<file path="src/rtl/hsid_pkg.sv">
// Shared constants and types for the HSID spectral-distance blocks.
package hsid_pkg;

  localparam int HSID_DATA_WIDTH      = 16;
  localparam int HSID_DATA_WIDTH_ACC  = 40;
  localparam int HSID_MAX_BANDS       = 128;
  localparam int HSID_MAX_HSP_LIBRARY = 16;

  typedef enum logic [1:0] {
    ST_IDLE   = 2'd0,
    ST_STREAM = 2'd1,
    ST_DRAIN  = 2'd2,
    ST_DONE   = 2'd3
  } hsid_sq_df_feeder_state_t;

endpackage

</file>
<file path="src/rtl/hsid_skid_buf.sv">
// Two-entry valid/ready buffer with pass-through when empty, so an element
// arriving into an empty buffer is presented in the same cycle. The producer
// guarantees it never pushes into a full buffer (it watches occ).
module hsid_skid_buf #(
  parameter int W = 8
) (
  input  logic         clk,
  input  logic         rst,
  input  logic         in_valid,
  input  logic [W-1:0] in_data,
  output logic [1:0]   occ,
  input  logic         out_ready,
  output logic         out_valid,
  output logic [W-1:0] out_data
);

  logic [1:0]        cnt_q, cnt_d;
  logic              rd_ptr_q, rd_ptr_d;
  logic              wr_ptr_q, wr_ptr_d;
  logic [1:0][W-1:0] mem_q, mem_d;
  logic              push, pop;

  assign occ       = cnt_q;
  assign out_valid = (cnt_q != 2'd0) || in_valid;
  assign out_data  = (cnt_q != 2'd0) ? mem_q[rd_ptr_q] : in_data;

  // Store incoming data unless it passes straight through; pop on stored transfer.
  always_comb begin
    push     = in_valid && !((cnt_q == 2'd0) && out_ready);
    pop      = (cnt_q != 2'd0) && out_ready;
    mem_d    = mem_q;
    wr_ptr_d = wr_ptr_q;
    rd_ptr_d = rd_ptr_q;
    if (push) begin
      mem_d[wr_ptr_q] = in_data;
      wr_ptr_d        = ~wr_ptr_q;
    end
    if (pop) rd_ptr_d = ~rd_ptr_q;
    cnt_d = cnt_q + {1'b0, push} - {1'b0, pop};
  end

  // Buffer state registers.
  always_ff @(posedge clk or posedge rst) begin
    if (rst) begin
      cnt_q    <= '0;
      rd_ptr_q <= 1'b0;
      wr_ptr_q <= 1'b0;
      mem_q    <= '0;
    end else begin
      cnt_q    <= cnt_d;
      rd_ptr_q <= rd_ptr_d;
      wr_ptr_q <= wr_ptr_d;
      mem_q    <= mem_d;
    end
  end

endmodule

</file>
<file path="src/rtl/hsid_sq_df_feeder.sv">
// Stream source for hsid_sq_df_acc: reads one pixel spectrum and num_refs
// library spectra and emits band-aligned (a, b) pairs, one reference at a time.
// Optional build macro HSID_SQ_DF_FEEDER_PIX_CACHE_EN: pixel samples are
// cached during reference 0 and the pixel memory is not re-read afterwards.
module hsid_sq_df_feeder
  import hsid_pkg::*;
#(
  parameter int DATA_WIDTH     = HSID_DATA_WIDTH,
  parameter int DATA_WIDTH_ACC = HSID_DATA_WIDTH_ACC,
  parameter int MAX_BANDS      = HSID_MAX_BANDS,
  parameter int LIBRARY_SIZE   = HSID_MAX_HSP_LIBRARY,
  localparam int BANDS_ADDR    = $clog2(MAX_BANDS),
  localparam int REF_ADDR      = $clog2(LIBRARY_SIZE)
) (
  input  logic                      clk,
  input  logic                      rst,
  input  logic                      start,
  input  logic [BANDS_ADDR:0]       num_bands,
  input  logic [REF_ADDR:0]         num_refs,
  input  logic [DATA_WIDTH_ACC-1:0] init_acc,
  output logic                      busy,
  output logic                      done,
  output logic                      error,
  output logic                      pix_rd_en,
  output logic [BANDS_ADDR-1:0]     pix_rd_addr,
  input  logic [DATA_WIDTH-1:0]     pix_rd_data,
  output logic                      lib_rd_en,
  output logic [REF_ADDR-1:0]       lib_rd_ref,
  output logic [BANDS_ADDR-1:0]     lib_rd_band,
  input  logic [DATA_WIDTH-1:0]     lib_rd_data,
  input  logic                      out_ready,
  output logic                      out_valid,
  output logic [DATA_WIDTH-1:0]     out_a,
  output logic [DATA_WIDTH-1:0]     out_b,
  output logic                      out_last,
  output logic [REF_ADDR-1:0]       out_ref,
  output logic                      out_init_en,
  output logic [DATA_WIDTH_ACC-1:0] out_init_acc
);

  localparam int BW = BANDS_ADDR + 1;
  localparam int RW = REF_ADDR + 1;
  localparam int PW = 2 * DATA_WIDTH + 2 + REF_ADDR;
  localparam logic [BW-1:0] MAX_BANDS_W = BW'(MAX_BANDS);
  localparam logic [BW-1:0] ONE_B       = BW'(1);
  localparam logic [RW-1:0] ONE_R       = RW'(1);

  hsid_sq_df_feeder_state_t state_q, state_d;
  logic [BW-1:0]             nb_q, nb_d, band_q, band_d;
  logic [RW-1:0]             nr_q, nr_d, ref_q, ref_d;
  logic [DATA_WIDTH_ACC-1:0] init_acc_q, init_acc_d;
  logic                      err_q, err_d;
  logic                      infl_q, infl_first_q, infl_last_q;
  logic [REF_ADDR-1:0]       infl_ref_q;

  logic                  issue, band_wrap, last_ref;
  logic [1:0]            occ;
  logic                  buf_vld;
  logic [PW-1:0]         in_pl, head;
  logic [DATA_WIDTH-1:0] in_a;

  assign busy         = (state_q == ST_STREAM) || (state_q == ST_DRAIN);
  assign done         = (state_q == ST_DONE);
  assign error        = err_q;
  assign out_init_acc = init_acc_q;

  // A read may go out only if its data is guaranteed a buffer slot on return.
  assign issue     = (state_q == ST_STREAM) && ((occ + {1'b0, infl_q}) < 2'd2);
  assign band_wrap = (band_q == nb_q - ONE_B);
  assign last_ref  = (ref_q == nr_q - ONE_R);

  assign lib_rd_en   = issue;
  assign lib_rd_ref  = issue ? ref_q[REF_ADDR-1:0] : '0;
  assign lib_rd_band = issue ? band_q[BANDS_ADDR-1:0] : '0;
  assign pix_rd_addr = pix_rd_en ? band_q[BANDS_ADDR-1:0] : '0;

`ifdef HSID_SQ_DF_FEEDER_PIX_CACHE_EN
  logic [MAX_BANDS-1:0][DATA_WIDTH-1:0] cache_q, cache_d;
  logic [BANDS_ADDR-1:0]                infl_band_q;

  assign pix_rd_en = issue && (ref_q == '0);
  assign in_a      = (infl_ref_q == '0) ? pix_rd_data : cache_q[infl_band_q];

  // Capture pixel samples as they return during reference 0.
  always_comb begin
    cache_d = cache_q;
    if (infl_q && (infl_ref_q == '0)) cache_d[infl_band_q] = pix_rd_data;
  end

  // Cache storage and band tag of the in-flight read.
  always_ff @(posedge clk or posedge rst) begin
    if (rst) begin
      cache_q     <= '0;
      infl_band_q <= '0;
    end else begin
      cache_q     <= cache_d;
      infl_band_q <= band_q[BANDS_ADDR-1:0];
    end
  end
`else
  assign pix_rd_en = issue;
  assign in_a      = pix_rd_data;
`endif

  // Run control: latch bounds on start, walk (ref, band) as reads issue.
  // Empty or rejected runs pass through DRAIN so done always lands two
  // cycles after the start is sampled.
  always_comb begin
    state_d    = state_q;
    nb_d       = nb_q;
    nr_d       = nr_q;
    band_d     = band_q;
    ref_d      = ref_q;
    init_acc_d = init_acc_q;
    err_d      = err_q;
    unique case (state_q)
      ST_IDLE: begin
        if (start) begin
          nb_d       = num_bands;
          nr_d       = num_refs;
          init_acc_d = init_acc;
          band_d     = '0;
          ref_d      = '0;
          err_d      = (num_bands > MAX_BANDS_W);
          if ((num_bands == '0) || (num_refs == '0) || (num_bands > MAX_BANDS_W))
            state_d = ST_DRAIN;
          else
            state_d = ST_STREAM;
        end
      end
      ST_STREAM: begin
        if (issue) begin
          if (band_wrap) begin
            band_d = '0;
            ref_d  = ref_q + ONE_R;
            if (last_ref) state_d = ST_DRAIN;
          end else begin
            band_d = band_q + ONE_B;
          end
        end
      end
      ST_DRAIN: if (!infl_q && (occ == 2'd0)) state_d = ST_DONE;
      ST_DONE:  state_d = ST_IDLE;
      default:  state_d = ST_IDLE;
    endcase
  end

  // Control and in-flight tag registers; reset drops any outstanding read.
  always_ff @(posedge clk or posedge rst) begin
    if (rst) begin
      state_q      <= ST_IDLE;
      nb_q         <= '0;
      nr_q         <= '0;
      band_q       <= '0;
      ref_q        <= '0;
      init_acc_q   <= '0;
      err_q        <= 1'b0;
      infl_q       <= 1'b0;
      infl_first_q <= 1'b0;
      infl_last_q  <= 1'b0;
      infl_ref_q   <= '0;
    end else begin
      state_q      <= state_d;
      nb_q         <= nb_d;
      nr_q         <= nr_d;
      band_q       <= band_d;
      ref_q        <= ref_d;
      init_acc_q   <= init_acc_d;
      err_q        <= err_d;
      infl_q       <= issue;
      infl_first_q <= (band_q == '0);
      infl_last_q  <= band_wrap;
      infl_ref_q   <= ref_q[REF_ADDR-1:0];
    end
  end

  assign in_pl = {in_a, lib_rd_data, infl_first_q, infl_last_q, infl_ref_q};

  hsid_skid_buf #(.W(PW)) u_buf (
    .clk       (clk),
    .rst       (rst),
    .in_valid  (infl_q),
    .in_data   (in_pl),
    .occ       (occ),
    .out_ready (out_ready),
    .out_valid (buf_vld),
    .out_data  (head)
  );

  // Head fields are forced to zero when nothing is valid.
  assign out_valid   = buf_vld;
  assign out_ref     = buf_vld ? head[REF_ADDR-1:0] : '0;
  assign out_last    = buf_vld && head[REF_ADDR];
  assign out_init_en = buf_vld && head[REF_ADDR+1];
  assign out_b       = buf_vld ? head[REF_ADDR+2 +: DATA_WIDTH] : '0;
  assign out_a       = buf_vld ? head[REF_ADDR+2+DATA_WIDTH +: DATA_WIDTH] : '0;

endmodule

</file>
<file path="config.mk">
export PLATFORM = asap7
export DESIGN_NAME = hsid_sq_df_feeder
export DESIGN_NICKNAME = d
export VERILOG_FILES = /design/src/rtl/hsid_pkg.sv /design/src/rtl/hsid_skid_buf.sv /design/src/rtl/hsid_sq_df_feeder.sv
export SDC_FILE = /design/constraint.sdc
export NUM_CORES = 1
export LEC_CHECK = 0
export ABC_AREA = 0
export BUFFER_PORTS_ARGS = -buffer_cell BUFx2_ASAP7_75t_R
export CAP_MARGIN = 20
export CORE_MARGIN = 1
export CORE_UTILIZATION = 40
export CORNER = WC
export CTS_CLUSTER_DIAMETER = 20
export CTS_CLUSTER_SIZE = 14
export DETAILED_ROUTE_END_ITERATION = 10
export PLACE_DENSITY = 0.63
export SYNTH_ARGS = -nofsm -noshare
export SYNTH_HDL_FRONTEND = slang
export SYNTH_SLANG_ARGS = --single-unit
</file>
<file path="constraint.sdc">
# times in ps, capacitances in fF
create_clock -name clk -period 900 [get_ports clk]
set_clock_uncertainty 10 [all_clocks]
set_input_delay 90 -clock clk [delete_from_list [all_inputs] [get_ports clk]]
set_output_delay 90 -clock clk [all_outputs]
set_load 5 [all_outputs]
</file>
[After elaboration in Yosys (flattened, before gate mapping)]
Cells that the tools add are included.
Storage, ports and cells
  register bits: 156
  bits in latches: 0
  memory bits (writable): 0
  bits in read-only memories: 0
  input port bits: 89
  output and inout port bits: 102
  logic and storage cells: 91
  memories kept: 0
Operators by class
  $add $sub $neg: 7
  multipliers: 0
  div/mod/pow operators: 0
  magnitude comparators: 5
  equality and inequality tests: 10
  shift operators: 0
  muxes and demuxes: 26
  bitwise logic cells: 2
  reduce and logical (&&, ||, !) cells: 25
Operators by type and width (number)
  2-to-1 mux 38 bit: 4
  bitwise mux 76 bit: 1
  demux 38 bit (select 1 bit): 1
  2-to-1 mux 16 bit: 2
  2-to-1 mux 8 bit: 3
  logical NOT 8 bit: 2
  one-hot mux 8 bit (2 select lines): 1
  2-to-1 mux 5 bit: 3
  2-to-1 mux 2 bit: 6
  one-hot mux 5 bit (2 select lines): 1
  adder 8 x 1 -> 8 bit, second input constant: 1
  == test 8 bit: 1
  greater-than comparator 8 bit, second input constant: 1
  logical AND 1 bit: 8
  2-to-1 mux 4 bit: 2
  inequality test 2 bit, second input constant: 4
  one-hot mux 2 bit (4 select lines): 1
  subtractor 8 x 1 -> 8 bit, second input constant: 1
  2-to-1 mux 7 bit: 1
  adder 5 x 1 -> 5 bit, second input constant: 1
  == test 5 bit: 1
  logical NOT 5 bit: 1
  AND reduction 5 bit: 1
  subtractor 5 x 1 -> 5 bit, second input constant: 1
  16 further kinds: 26

[Depth between registers and ports, before layout]
Gate-level depths: netlist (run 1).
  depth after elaboration: 6
  gate-level depth with buffers: 8
  gate-level depth less buffers: 6

[By module]
A second synthesis (run 1) with hierarchy kept.
Unflattened totals
  cells, all modules: 945
  area total of the unflattened synthesis: 131.191 µm²
Modules (own cells, without submodules)
  hsid_skid_buf: times used 1, cells each 503, area an instance 69.109 µm²
  hsid_sq_df_feeder: times used 1, cells each 442, area an instance 62.082 µm²

[Least setup slack after synthesis (run 1)]
Ideal clock, no wire load.
  path type: reg2out
  start: register state_q[0]
  end: output port pix_rd_addr[0]
  arrival: 402.7 ps
  data required time: 800.0 ps
  path slack: 397.3 ps
  stages on the path, launching flop included: 7
  buffers on the path: 3
  cell sequence: DFFASRHQNx1 -> BUFx3 -> INVx1 -> AND2x2 -> BUFx2 -> AND3x1 -> BUFx2
On the way
  longest elaborated chain between the ends: 3
RTL lines
  start, declared: line hsid_sq_df_feeder.sv:48  | hsid_sq_df_feeder_state_t state_q, state_d;
  start signal, assigned: line hsid_sq_df_feeder.sv:163  | state_q <= state_d;
  == test 2 x 1 -> 1 bit: line hsid_sq_df_feeder.sv:68  | assign issue = (state_q == ST_STREAM) && ((occ + {1'b0, infl_q}) < 2'd2);
  logical AND 1 bit: line hsid_sq_df_feeder.sv:68
  2-to-1 mux 7 bit
  end, declared: line hsid_sq_df_feeder.sv:25  | output logic [BANDS_ADDR-1:0] pix_rd_addr,
Every way passes these cells.

[Final worst setup path (run 1)]
  start: register u_buf.rd_ptr_q
  end: output port out_b[4]
On the way
  longest elaborated chain between the ends: 4
RTL lines
  start, declared: line hsid_skid_buf.sv:18  | logic rd_ptr_q, rd_ptr_d;
  start signal, assigned: line hsid_skid_buf.sv:51  | rd_ptr_q <= rd_ptr_d;
  2-to-1 mux 38 bit (implied by the code) (2 in series): line hsid_skid_buf.sv:25  | assign out_data = (cnt_q != 2'd0) ? mem_q[rd_ptr_q] : in_data;
  2-to-1 mux 38 bit: line hsid_skid_buf.sv:25
  2-to-1 mux 16 bit: line hsid_sq_df_feeder.sv:195  | assign out_b = buf_vld ? head[REF_ADDR+2 +: DATA_WIDTH] : '0;
  end, declared: line hsid_sq_df_feeder.sv:34  | output logic [DATA_WIDTH-1:0] out_b,
Every way passes these cells. The select of a mux whose other input is x is not followed.

==> summary.txt, run 1 <==
Critical path
  • WP buf/inv: 2
  • Worst r2r src: u_buf.occ[0]
  • Cell family with most CP delay: buffers and inverters
  • Critical Path RT: ~800 ps
  • Crit path max fanout: between 60 and 70
  • Slowest cell on crit path: DFFASRHQNx1
  • Critical path cell sequence: BUFx5 > NOR2x1 > AO21x1 > AO21x1 > BUFx2
  • Critical path origin: u_buf.rd_ptr_q
  • Worst Setup End Kind: primary output
  • Delay of the slowest cell on the worst path: between 150 and 200 ps
  • Worst path arrival time: 614 ps
  • Most used cell, CP: AO21x1
  • CP Launch Type: flip-flop
  • Critical path class: reg2out

Clocking
  • Post-CTS Setup Repair Bufs: 0
  • Clk Latency, worst-skew pair: 125 ps
  • # resized after CTS: 0
  • CTS tree: done
  • CTS root buffer: BUFx4
  • CTS H-tree depth: 4
  • Worst-case clock buffer depth: 2
  • CTS buffer count: 17
  • Clock transition at path regs: around 23 ps
  • CTS Sinks: between 150 and 200

Route
  • Avg WL per Cell: between 1.5 and 2 um
  • M3 routed WL: roughly 1.2 mm
  • WL M2: 1.06 mm
  • Via count: ~9,200
  • M4 wire len: 241 um
  • Antenna Violating Nets Remaining: 0
  • TritonRoute pass-1 iters: 4
  • Drt drc: 0
  • Starting DRT DRC Count: 255
  • Avg Vias per Cell: approximately 6.6
  • Final wirelength: approximately 2.6 mm

Yosys
  • Combinational family with the most area after synthesis: compound AO/OA/AOI/OAI gates
  • Count of cell types in the netlist: 40
  • Post-synthesis cell count: 898
  • Mapped cell area: ~130 um2
  • Post-synth top flop: DFFASRHQNx1
  • Post-synthesis xor/xnor area fraction: 3.12%
  • Yosys top cell area share: between 40% and 50%
  • Adder-cell share of the synthesized area: 0%
  • Synth area leader: DFFASRHQNx1
  • Complex-gate fraction of the synthesized area: between 20% and 30%
  • Register area share after synthesis: a little under half
  • Yosys synthesis warning count: 1
  • Syn avg cell area: 0.139 um2
  • Dominant cells by area after synthesis: DFFASRHQNx1 (47%), OA21x2 (11%), AO21x1 (7.5%)
  • Seq cells post-synth: 156
  • Share of synthesized registers carrying an async set or reset: 100%
  • Simple-gate area share of the yosys netlist: between 10% and 20%

Place
  • RePlAce Congestion: between 0.5 and 0.6
  • Port bufs: 190
  • DP HPWL: ~1.8 mm

GRT
  • Grt ovf: 0
  • First-pass GRT wire length: approximately 4.2 mm
  • Largest net degree at the start of global routing: between 70 and 80
  • Total GRT Usage: 8.22%
  • Vias in the first global route: about 8,400

STA
  • Fmax: approximately 1400 MHz
  • Final Critical Period: slightly above 700 ps
  • Max transition margin: a little under a quarter
  • Max Transition Viols Final: 0
  • Tcrit/Tclk final: around four fifths
  • Tightest Pin Transition: 244 ps
  • Setup TNS: 0 ps
  • Endpoints failing hold: 0
  • Endpoints failing setup: 0
  • RSZ-0062 raised after global routing: false

Power
  • PD cells: about 6900 nW/um2
  • Worst VDD drop: 0.00194 V
  • LEAKAGE: ~1500 nW
  • Total chip power: between 1 and 1.5 mW

Die
  • CORE AREA: between 300 and 400 um2
  • Die Y: 19.7 um
  • Core Rows: between 60 and 70
  • Die Area: 388 um2
  • Die W: roughly 20 um
  • Starting Density: 40.4%
  • Ports: between 150 and 200

Run status
  • Status: finished, final reports clean

Job
  • MaxCap Viol Count: 0

Final layout
  • Nets: around 1,400
  • Area delta synth->final: 23.4%
  • Ant. Diodes: 0
  • Share of cells above drive strength 1: a little under 40%

Min path
  • Hold Crit Class: in2async
==> repair_timing <==
action / CTS / global route
hold buffers: 62 / 0
setup endpoints to repair: 0 / 0
endpoints found under the hold margin: 94 / 0
==> logic make-up (layout without fill, tap and decap cells) <==
family                 count (synthesis)  in the layout
AO/OA/AOI/OAI                        274            274
XOR/XNOR                              24             24
buffers and inverters                173            395
flip-flops                           156            156
AND/OR/NAND/NOR                      270            270
other                                  1            156
==> metrics by stage <==
| step | hold WS, ps | cells | instance area [um2] | setup WS, ps | util (%) |
|---|---|---|---|---|---|
| 3_3_place_gp | 76.0 | 1312 | 145 | 327 | 46.8 |
| 6_report | 2.91 | 1405 | 154 | 186 | 49.9 |
| 2_1_floorplan | 72.2 | 1053 | 132 | 53.0 | - |
| 5_1_grt | 2.26 | 1405 | 154 | 158 | 49.9 |
| 4_1_cts | 1.41 | 1405 | 154 | 185 | 49.9 |
| 3_5_place_dp | 76.2 | 1312 | 145 | 321 | 46.8 |
==> cells in the final DEF, fill, tap and decap left out, drive strengths merged <==
cell and count:
BUF 290, DFFASRHQN 156, TIEHI 156, OA21 129, AO21 108, INV 105, NAND2 69, AND3 58
NOR2 49, OR3 38, OR2 22, XNOR2 17, AOI21 11, AND4 10, OA211 9, AND2 8
OAI21 7, XOR2 7, OR4 7, AND5 4, NOR3 3, AO31 2, OA31 2, AO221 2
AO22 2, NAND3 1, AO32 1, AO211 1, OR5 1
==> sequential cells by signal, indices dropped and copies added (netlist names) <==
register and flops:
u_buf.mem_q 76, out_init_acc 40, band_q 8, nb_q 8, nr_q 5, ref_q 5, infl_ref_q 4, state_q 2
u_buf.occ 2, error 1, infl_first_q 1, infl_last_q 1, infl_q 1, u_buf.rd_ptr_q 1, u_buf.wr_ptr_q 1
==> per-layer routing <==
layer	share of wire [%]	track usage, %	up-vias
M7	0	0	-
M6	0	0	0
M5	3.3	2.23	0
M4	9.2	3.05	95
M3	47	15.6	479
M2	41	19.6	5094
M1	-	-	3542
==> final cells by class <==
class / instances / area, um2
Multi-Input combinational cell: 568 / 56.0
Sequential cell: 156 / 59.1
Fill cell: 1636 / 155
Tie cell: 156 / 6.82
Timing Repair Buffer: 267 / 19.6
Clock inverter: 8 / 0.729
Tap cell: 130 / 3.79
Clock buffer: 23 / 4.14
Inverter: 97 / 4.32
==> path summary, 6_finish.rpt <==
path | to | slack, ps | cells after the start
worst min register to register | u_buf.mem_q[1] | 76 | 1
worst min-delay path | band_q[5] | 3 | 2
worst max register to register | u_buf.mem_q[56] | 317 | 5
min in group clk | out_init_acc[10] | 14 | 3
worst max-delay path | out_b[4] | 186 | 5
max in group asynchronous | u_buf.mem_q[70] | 660 | 3
==> cells in the mapped netlist (2+ instances only) <==
cell type	n
DFFASRHQNx1	156
OA21x2	129
AO21x1	108
INVx1	96
BUFx2	68
NAND2x1	68
AND3x1	57
NOR2x1	49
OR3x1	37
OR2x2	22
XNOR2x2	14
AOI21x1	11
OA211x2	9
AND2x2	8
AND4x1	8
OAI21x1	7
XOR2x2	6
BUFx3	5
OR4x1	5
AND5x1	4
NOR3x1	3
XNOR2x1	3
AND4x2	2
AO221x2	2
AO22x1	2
AO31x2	2
BUFx4f	2
OA31x2	2
OR4x2	2
==> where the power goes <==
part | internal, mW | switching, mW | total, mW
Combinational | 0.275 | 0.328 | 0.604
Clock | 0.0768 | 0.0619 | 0.139
Sequential | 0.272 | 0.0532 | 0.325
Total | 0.623 | 0.443 | 1.07
==> worst reg2reg max path, stage by stage (launching register included) <==
cell,delay [ps]
DFFASRHQNx1,144
AND2x2,58
AO21x1,37
OR2x2,121
BUFx5,114
OA21x2,66
Note: power is estimated with default switching activity, not from simulation.
==> run 2: changes to the inputs <==
Settings changed: ABC_AREA 0 to 1.
Clock period 900 ps to 670 ps, I/O delays scaled along.
==> summary.txt, run 2 <==
Run status
  • Status: finished, final reports clean

Critical path
  • Slowest cell on crit path: DFFASRHQNx1
  • Crit path max fanout: 12 (-81%)
  • WP buf/inv: 4 (+2)
  • Worst r2r dst: out_init_acc[37]
  • Critical Path RT: 593 ps (-207 ps)
  • Critical path class: reg2out
  • Worst Setup End Kind: primary output
  • Most used cell, CP: INVx1
  • Cell family with most CP delay: buffers and inverters
  • Delay of the slowest cell on the worst path: 126 ps (-36 ps)
  • Critical path cell sequence: INVx1 > NOR2x1 > NAND2x1 > BUFx3 > INVx1 > BUFx2
  • Worst path arrival time: 547 ps (-67 ps)
  • Register-to-register setup slack: 117 ps (-200 ps)
  • Worst r2r src: state_q[1]
  • Worst R2R Path Depth: 5 (unchanged)
  • CP Launch Type: flip-flop

STA
  • RSZ-0062 raised after global routing: false
  • Final hold slack: 4.99 ps (+2.08 ps)
  • Final setup margin: 45.9 ps (-140 ps)
  • Fmax: approximately 1600 MHz
  • Tcrit/Tclk final: 93.1%
  • Max transition margin: 20.9% (-2.9 points)
  • Max Transition Viols Final: 0 (unchanged)
  • Tightest Pin Transition: 253 ps (+9.25 ps)
  • Endpoints failing hold: 0 (unchanged)
  • Endpoints failing setup: 0 (unchanged)
  • Setup TNS: 0 ps (unchanged)
  • Final Critical Period: 624 ps

Yosys
  • Yosys synthesis warning count: 1 (unchanged)
  • Register area share after synthesis: 47.6% (+0.40 points)
  • Synth area leader: DFFASRHQNx1
  • Dominant cells by area after synthesis: DFFASRHQNx1 (48%), NOR2x1 (7.9%), NAND2x1 (7.8%)
  • Post-synth top flop: DFFASRHQNx1
  • Seq cells post-synth: 156 (unchanged)
  • Post-synthesis cell count: 888 (-1.1%)
  • Most numerous cell in the Yosys netlist: DFFASRHQNx1
  • Share of synthesized registers carrying an async set or reset: 100% (unchanged)
  • Syn avg cell area: 0.140 um2 (+0.28%)
  • Post-synth top cells: DFFASRHQNx1 (156), INVx1 (124), NOR2x1 (112)
  • Count of cell types in the netlist: 31 (-23%)
  • Yosys top cell area share: 47.6% (+0.40 points)
  • Mapped cell area: 124 um2 (-0.84%)

Route
  • Antenna Violating Nets Remaining: 0 (unchanged)
  • WL M2: 1.01 mm (-4.8%)
  • Via count: 9,112 (-1.1%)
  • M3 routed WL: 1.17 mm (-4.2%)
  • Starting DRT DRC Count: 252 (-1.2%)
  • M4 wire len: 257 um (+6.6%)
  • Drt drc: 0 (unchanged)
  • Avg Vias per Cell: 5.99 (-8.5%)
  • TritonRoute pass-1 iters: 4 (unchanged)
  • Final wirelength: 2.52 mm (-3.5%)
  • Avg WL per Cell: 1.65 um (-11%)

Final layout
  • Top reg by flops: u_buf.mem_q
  • Max reg flops: 76 (unchanged)
  • Nets: 1,468 (+8.6%)
  • Most common cell after layout, fill and taps aside: BUFx2
  • Ant. Diodes: 0 (unchanged)
  • Top library cells by usage in the layout, fill and taps aside: BUFx2 (370), DFFASRHQNx1 (156), TIEHIx1 (156), INVx1 (123), NOR2x1 (112)
  • Final Instance Area: 163 um2 (+5.4%)
  • Final core utilization: 53.7% (+3.8 points)
  • Area delta synth->final: 31.2%
  • Share of cells above drive strength 1: 39.0% (-0.44 points)

Die
  • Die Y: 19.6 um (-0.38%)
  • Ports: 191 (unchanged)
  • Core Rows: 64 (-1.5%)
  • Starting Density: 40.9% (+0.54 points)
  • CORE AREA: 303 um2 (-2.1%)
  • Die W: 19.6 um (-0.38%)
  • Die Area: 385 um2 (-0.75%)

Power
  • Switching portion of total power: 44.1% (+2.6 points)
  • P_int: 855 uW (+37%)
  • Clock power share: 12.0% (-1.0 points)
  • PD cells: 9400 nW/um2 (+36%)
  • Net Sw Power: 675 uW (+52%)
  • Sequential share of power: 30.4% (about the same)
  • LEAKAGE: 1480 nW (+1.4%)
  • Worst VDD drop: 0.00352 V (+81%)
  • Combinational share of power: 57.6% (+1.1 points)

Place
  • Post-DP Area: 145 um2 (+0.20%)
  • Setup WS pre-CTS: 127 ps (-194 ps)
  • RePlAce Congestion: 0.543 (about the same)
  • DP HPWL: 1.73 mm (-4.0%)
  • Port bufs: 190 (unchanged)

Clocking
  • CTS H-tree depth: 4 (unchanged)
  • CTS buffer count: 17 (unchanged)
  • Worst-case clock buffer depth: 2 (unchanged)
  • CTS root buffer: BUFx4
  • Clk Latency, worst-skew pair: 127 ps (+2 ps)
  • Clock transition at path regs: 25 ps (+2 ps)
  • CTS tree: done
  • CTS Sinks: 156 (unchanged)

GRT
  • Total GRT Usage: 8.24% (+0.017 points)
  • First-pass GRT wire length: 4.16 mm (-0.12%)
  • Largest net degree at the start of global routing: 82 (+12%)
  • Vias in the first global route: 8,602 (+2.0%)
  • Grt ovf: 0 (unchanged)

Job
  • MaxCap Viol Count: 0 (unchanged)

Min path
  • Hold Crit Class: in2async
run 2: cell types whose count changed after synthesis, moves of 12 or more:
cell,delta
OA211x2,+29
NOR2x1,+63
XNOR2x2,-12
AND3x1,-44
INVx1,+28
NAND2x1,+42
OA21x2,-84
OR3x1,-36
OR2x2,-19
AOI21x1,+26
XOR2x2,+15
run 2: worst min-delay path, delay by kind of cell:
kind | cells | cell delay (ps)
buffers and inverters | 3 | 124
run 2: layout make-up:
cell class / count / area (um2)
multi-input combinational: 545 / 54.8
tie: 156 / 6.82
clock inverter: 12 / 1.11
clock buffer: 20 / 3.69
tap: 128 / 3.73
fill: 1648 / 140
timing repair buffer: 377 / 27.9
inverter: 126 / 5.61
sequential: 156 / 59.1
run 2: cell families (layout without fill, tap and decap cells):
family,after synthesis,after routing,synth area share (%)
xor+xnor,24,24,3.11
compound gates,243,243,20.0
other cells,1,156,0.0352
buf+inv,186,535,8.14
simple gates,278,278,21.1
flops,156,156,47.6
run 2: power by group through the flow:
| stage | clock, mW | combinational [mW] | sequential, mW |
|---|---|---|---|
| finish | 0.184 | 0.881 | 0.466 |
| global route | 0.194 | 0.924 | 0.474 |
| CTS | 0.187 | 0.886 | 0.466 |
| detailed placement | 0 | 0.871 | 0.470 |
| global placement | 0 | 0.867 | 0.469 |
| floorplan | 0 | 0.739 | 0.451 |
run 2: stage by stage:
stage	instances	power, mW
2_1_floorplan	1043	1.19
3_3_place_gp	1315	1.34
3_5_place_dp	1315	1.34
4_1_cts	1520	1.54
5_1_grt	1520	1.59
6_report	1520	1.53
run 2: worst max-delay path by stage:
stage                      to       start  depth (start not counted)  slack [ps]
3_3_place_gp         ref_q[0]     nb_q[0]                         10         134
6_report            lib_rd_en  state_q[1]                          6          46
3_5_place_dp       state_q[0]     nb_q[0]                         10         127
2_1_floorplan       band_q[7]  state_q[1]                          9         143
5_1_grt        lib_rd_band[1]  state_q[1]                          6          14
4_1_cts             lib_rd_en  state_q[1]                          6          19
run 2: timing repair:
action / in CTS / in global routing
hold buffers: 173 / 0
endpoints found under the setup margin: 0 / 17
setup buffers: 0 / 0
endpoints found under the hold margin: 198 / 0
resized for setup: 0 / 1
run 2: layer usage:
metal  GRT usage, %  share of wire, %  up-vias
M7                0                 0        -
M6                0                 0        0
M5             2.20               3.3        0
M4             3.22                10       92
M3             15.7                46      496
M2             19.5                40     4890
M1                -                 -     3634
==> run 3: changes to the inputs <==
Settings changed: MAX_ROUTING_LAYER from default to M5.
==> summary.txt, run 3 (synthesis results as in run 2) <==
Route
  • Final wirelength: 2.53 mm (+0.68%)
  • Via count: 9,170 (+0.64%)
  • Avg Vias per Cell: 6.04 (+0.77%)
  • Drt drc: 0 (unchanged)
  • Starting DRT DRC Count: 203 (-19%)
  • Antenna Violating Nets Remaining: 0 (unchanged)
  • TritonRoute pass-1 iters: 4 (unchanged)
  • Avg WL per Cell: 1.67 um (+0.81%)

Critical path
  • Slowest cell on crit path: DFFASRHQNx1
  • Critical path cell sequence: INVx1 > NOR2x1 > NAND2x1 > BUFx3 > INVx1 > BUFx2
  • Most used cell, CP: INVx1
  • Worst Setup End Kind: primary output
  • Register-to-register setup slack: 122 ps (+5 ps)
  • Critical Path RT: 593 ps (about the same)
  • Delay of the slowest cell on the worst path: 125 ps (about the same)
  • Worst path arrival time: 548 ps (about the same)
  • Crit path max fanout: 12 (unchanged)
  • CP Launch Type: flip-flop
  • WP buf/inv: 4 (unchanged)
  • Cell family with most CP delay: buffers and inverters
  • Critical path class: reg2out

Final layout
  • Nets: 1,468 (unchanged)
  • Multi-input gate area: 54.8 um2 (unchanged)
  • Top library cells by usage in the layout, fill and taps aside: BUFx2 (369), DFFASRHQNx1 (156), TIEHIx1 (156), INVx1 (123), NOR2x1 (112)
  • Top reg by flops: u_buf.mem_q
  • Area delta synth->final: 31.2% (about the same)
  • Seq. cell area: 59.1 um2 (unchanged)
  • Most common cell after layout, fill and taps aside: BUFx2
  • Max reg flops: 76 (unchanged)
  • Share of cells above drive strength 1: 38.9% (-0.088 points)
  • Fillers: 1,617 (-1.9%)
  • Final cell count without fillers: 1,518 (-0.13%)
  • Ant. Diodes: 0 (unchanged)

STA
  • Max Transition Viols Final: 0 (unchanged)
  • Endpoints failing setup: 0 (unchanged)
  • Max transition margin: 17.2% (-3.6 points)
  • Tightest Pin Transition: 265 ps (+11.6 ps)
  • RSZ-0062 raised after global routing: false
  • Endpoints failing hold: 0 (unchanged)
  • Final Critical Period: 625 ps (+0.735 ps)
  • Setup TNS: 0 ps (unchanged)
  • Fmax: 1600 MHz (-0.12%)
  • Tcrit/Tclk final: 93.3% (+0.11 points)

Clocking
  • CTS H-tree depth: 4 (unchanged)
  • Worst-case clock buffer depth: 2 (unchanged)
  • CTS Sinks: 156 (unchanged)
  • Clock transition at path regs: 24 ps (about the same)
  • CTS buffer count: 17 (unchanged)
  • Clk Latency, worst-skew pair: 125 ps (-2 ps)
  • Post-CTS Setup Repair Bufs: 0 (unchanged)
  • CTS tree: done
  • CTS root buffer: BUFx4

Place
  • Placed Cells incl. Taps: 1,315 (unchanged)
  • RePlAce Congestion: 0.584 (+7.6%)
  • Port bufs: 190 (unchanged)
  • DP HPWL: 1.73 mm (about the same)

Run status
  • Status: finished, final reports clean

GRT
  • Largest net degree at the start of global routing: 82 (unchanged)
  • First-pass GRT wire length: 4.18 mm (+0.50%)
  • Grt ovf: 0 (unchanged)
  • Total GRT Usage: 10.8% (+2.5 points)
  • Vias in the first global route: 8,772 (+2.0%)

Power
  • Total chip power: 1.54 mW (+0.29%)
  • PD cells: 9430 nW/um2 (+0.30%)
  • LEAKAGE: 1480 nW (about the same)
  • Worst VDD drop: 0.00232 V (-34%)

Die
  • Starting Density: 40.9% (unchanged)
  • Die W: 19.6 um (unchanged)
  • Ports: 191 (unchanged)
  • Die Area: 385 um2 (unchanged)
  • CORE AREA: 303 um2 (unchanged)
  • Die Y: 19.6 um (unchanged)
  • Core Rows: 64 (unchanged)

Job
  • MaxCap Viol Count: 0 (unchanged)

Min path
  • Hold Crit Class: in2async
## run 3: cell count changes in the layout (fill, tap and decap cells not counted)
cell and change:
BUFx10 +2, BUFx2 -1, INVx3 +1, INVx5 -3, INVx6 -1
## run 3: power by group
group          internal (mW)  total (mW)  switching [mW]  leakage [nW]
Combinational          0.389       0.883           0.493           998
Clock                  0.102       0.187          0.0851          94.3
Sequential             0.370       0.465          0.0950           388
## run 3: area by class of cell
type	instances	area share [%]
repair buffers	377	17.1
multi-input cells	545	33.7
well taps	128	2.29
clock inverters	9	0.466
flip-flops and latches	156	36.3
inverters	126	3.45
clock buffers	21	2.47
tie cells	156	4.19
## run 3: final timing paths
path / startpoint / cells past startpoint / to
max in group asynchronous: rst / 4 / u_buf.mem_q[73]
setup / recovery: state_q[1] / 6 / lib_rd_en
hold reg to reg: u_buf.mem_q[72] / 1 / u_buf.mem_q[72]
hold / removal: rst / 3 / out_init_acc[25]
min in group clk: init_acc[36] / 4 / out_init_acc[36]
setup reg to reg: nb_q[0] / 10 / ref_q[3]
## run 3: through the flow
stage | utilization (%) | instance area [um2] | setup slack (ps) | hold WS [ps]
6_report | 53.7 | 163 | 45.2 | 8.04
5_1_grt | 53.7 | 163 | 19.2 | 3.13
4_1_cts | 53.7 | 163 | 18.6 | 6.94
3_5_place_dp | 47.9 | 145 | 124 | 74.0
3_3_place_gp | 47.9 | 145 | 133 | 72.9
2_1_floorplan | - | 131 | 143 | 64.0
## run 3: repair_timing
action | CTS | global route
gates resized for setup | 0 | 1
endpoints found under the hold margin | 197 | 0
hold buffers | 173 | 0
setup endpoints to repair | 0 | 2
## run 3: worst reg2reg max path, stage delays in order, from the launching register on
cell         delay, ps
DFFASRHQNx1        139
NAND2x2             53
NOR2x2              40
XOR2x1              45
XOR2x2              52
NAND2x1             20
NOR2x1              21
AOI21x1             31
BUFx2               56
OAI21x1             23
NAND2x1             24
## run 3: per-layer routing
layer,GRT usage [%],routed length (um),part of all wire [%],vias up
M1,-,-,-,3633
M2,19.6,1030,41,4968
M3,15.8,1190,47,473
M4,2.79,230,9.1,96
M5,2.39,77,3.0,0
M6,-,0,0,0
M7,-,0,0,-
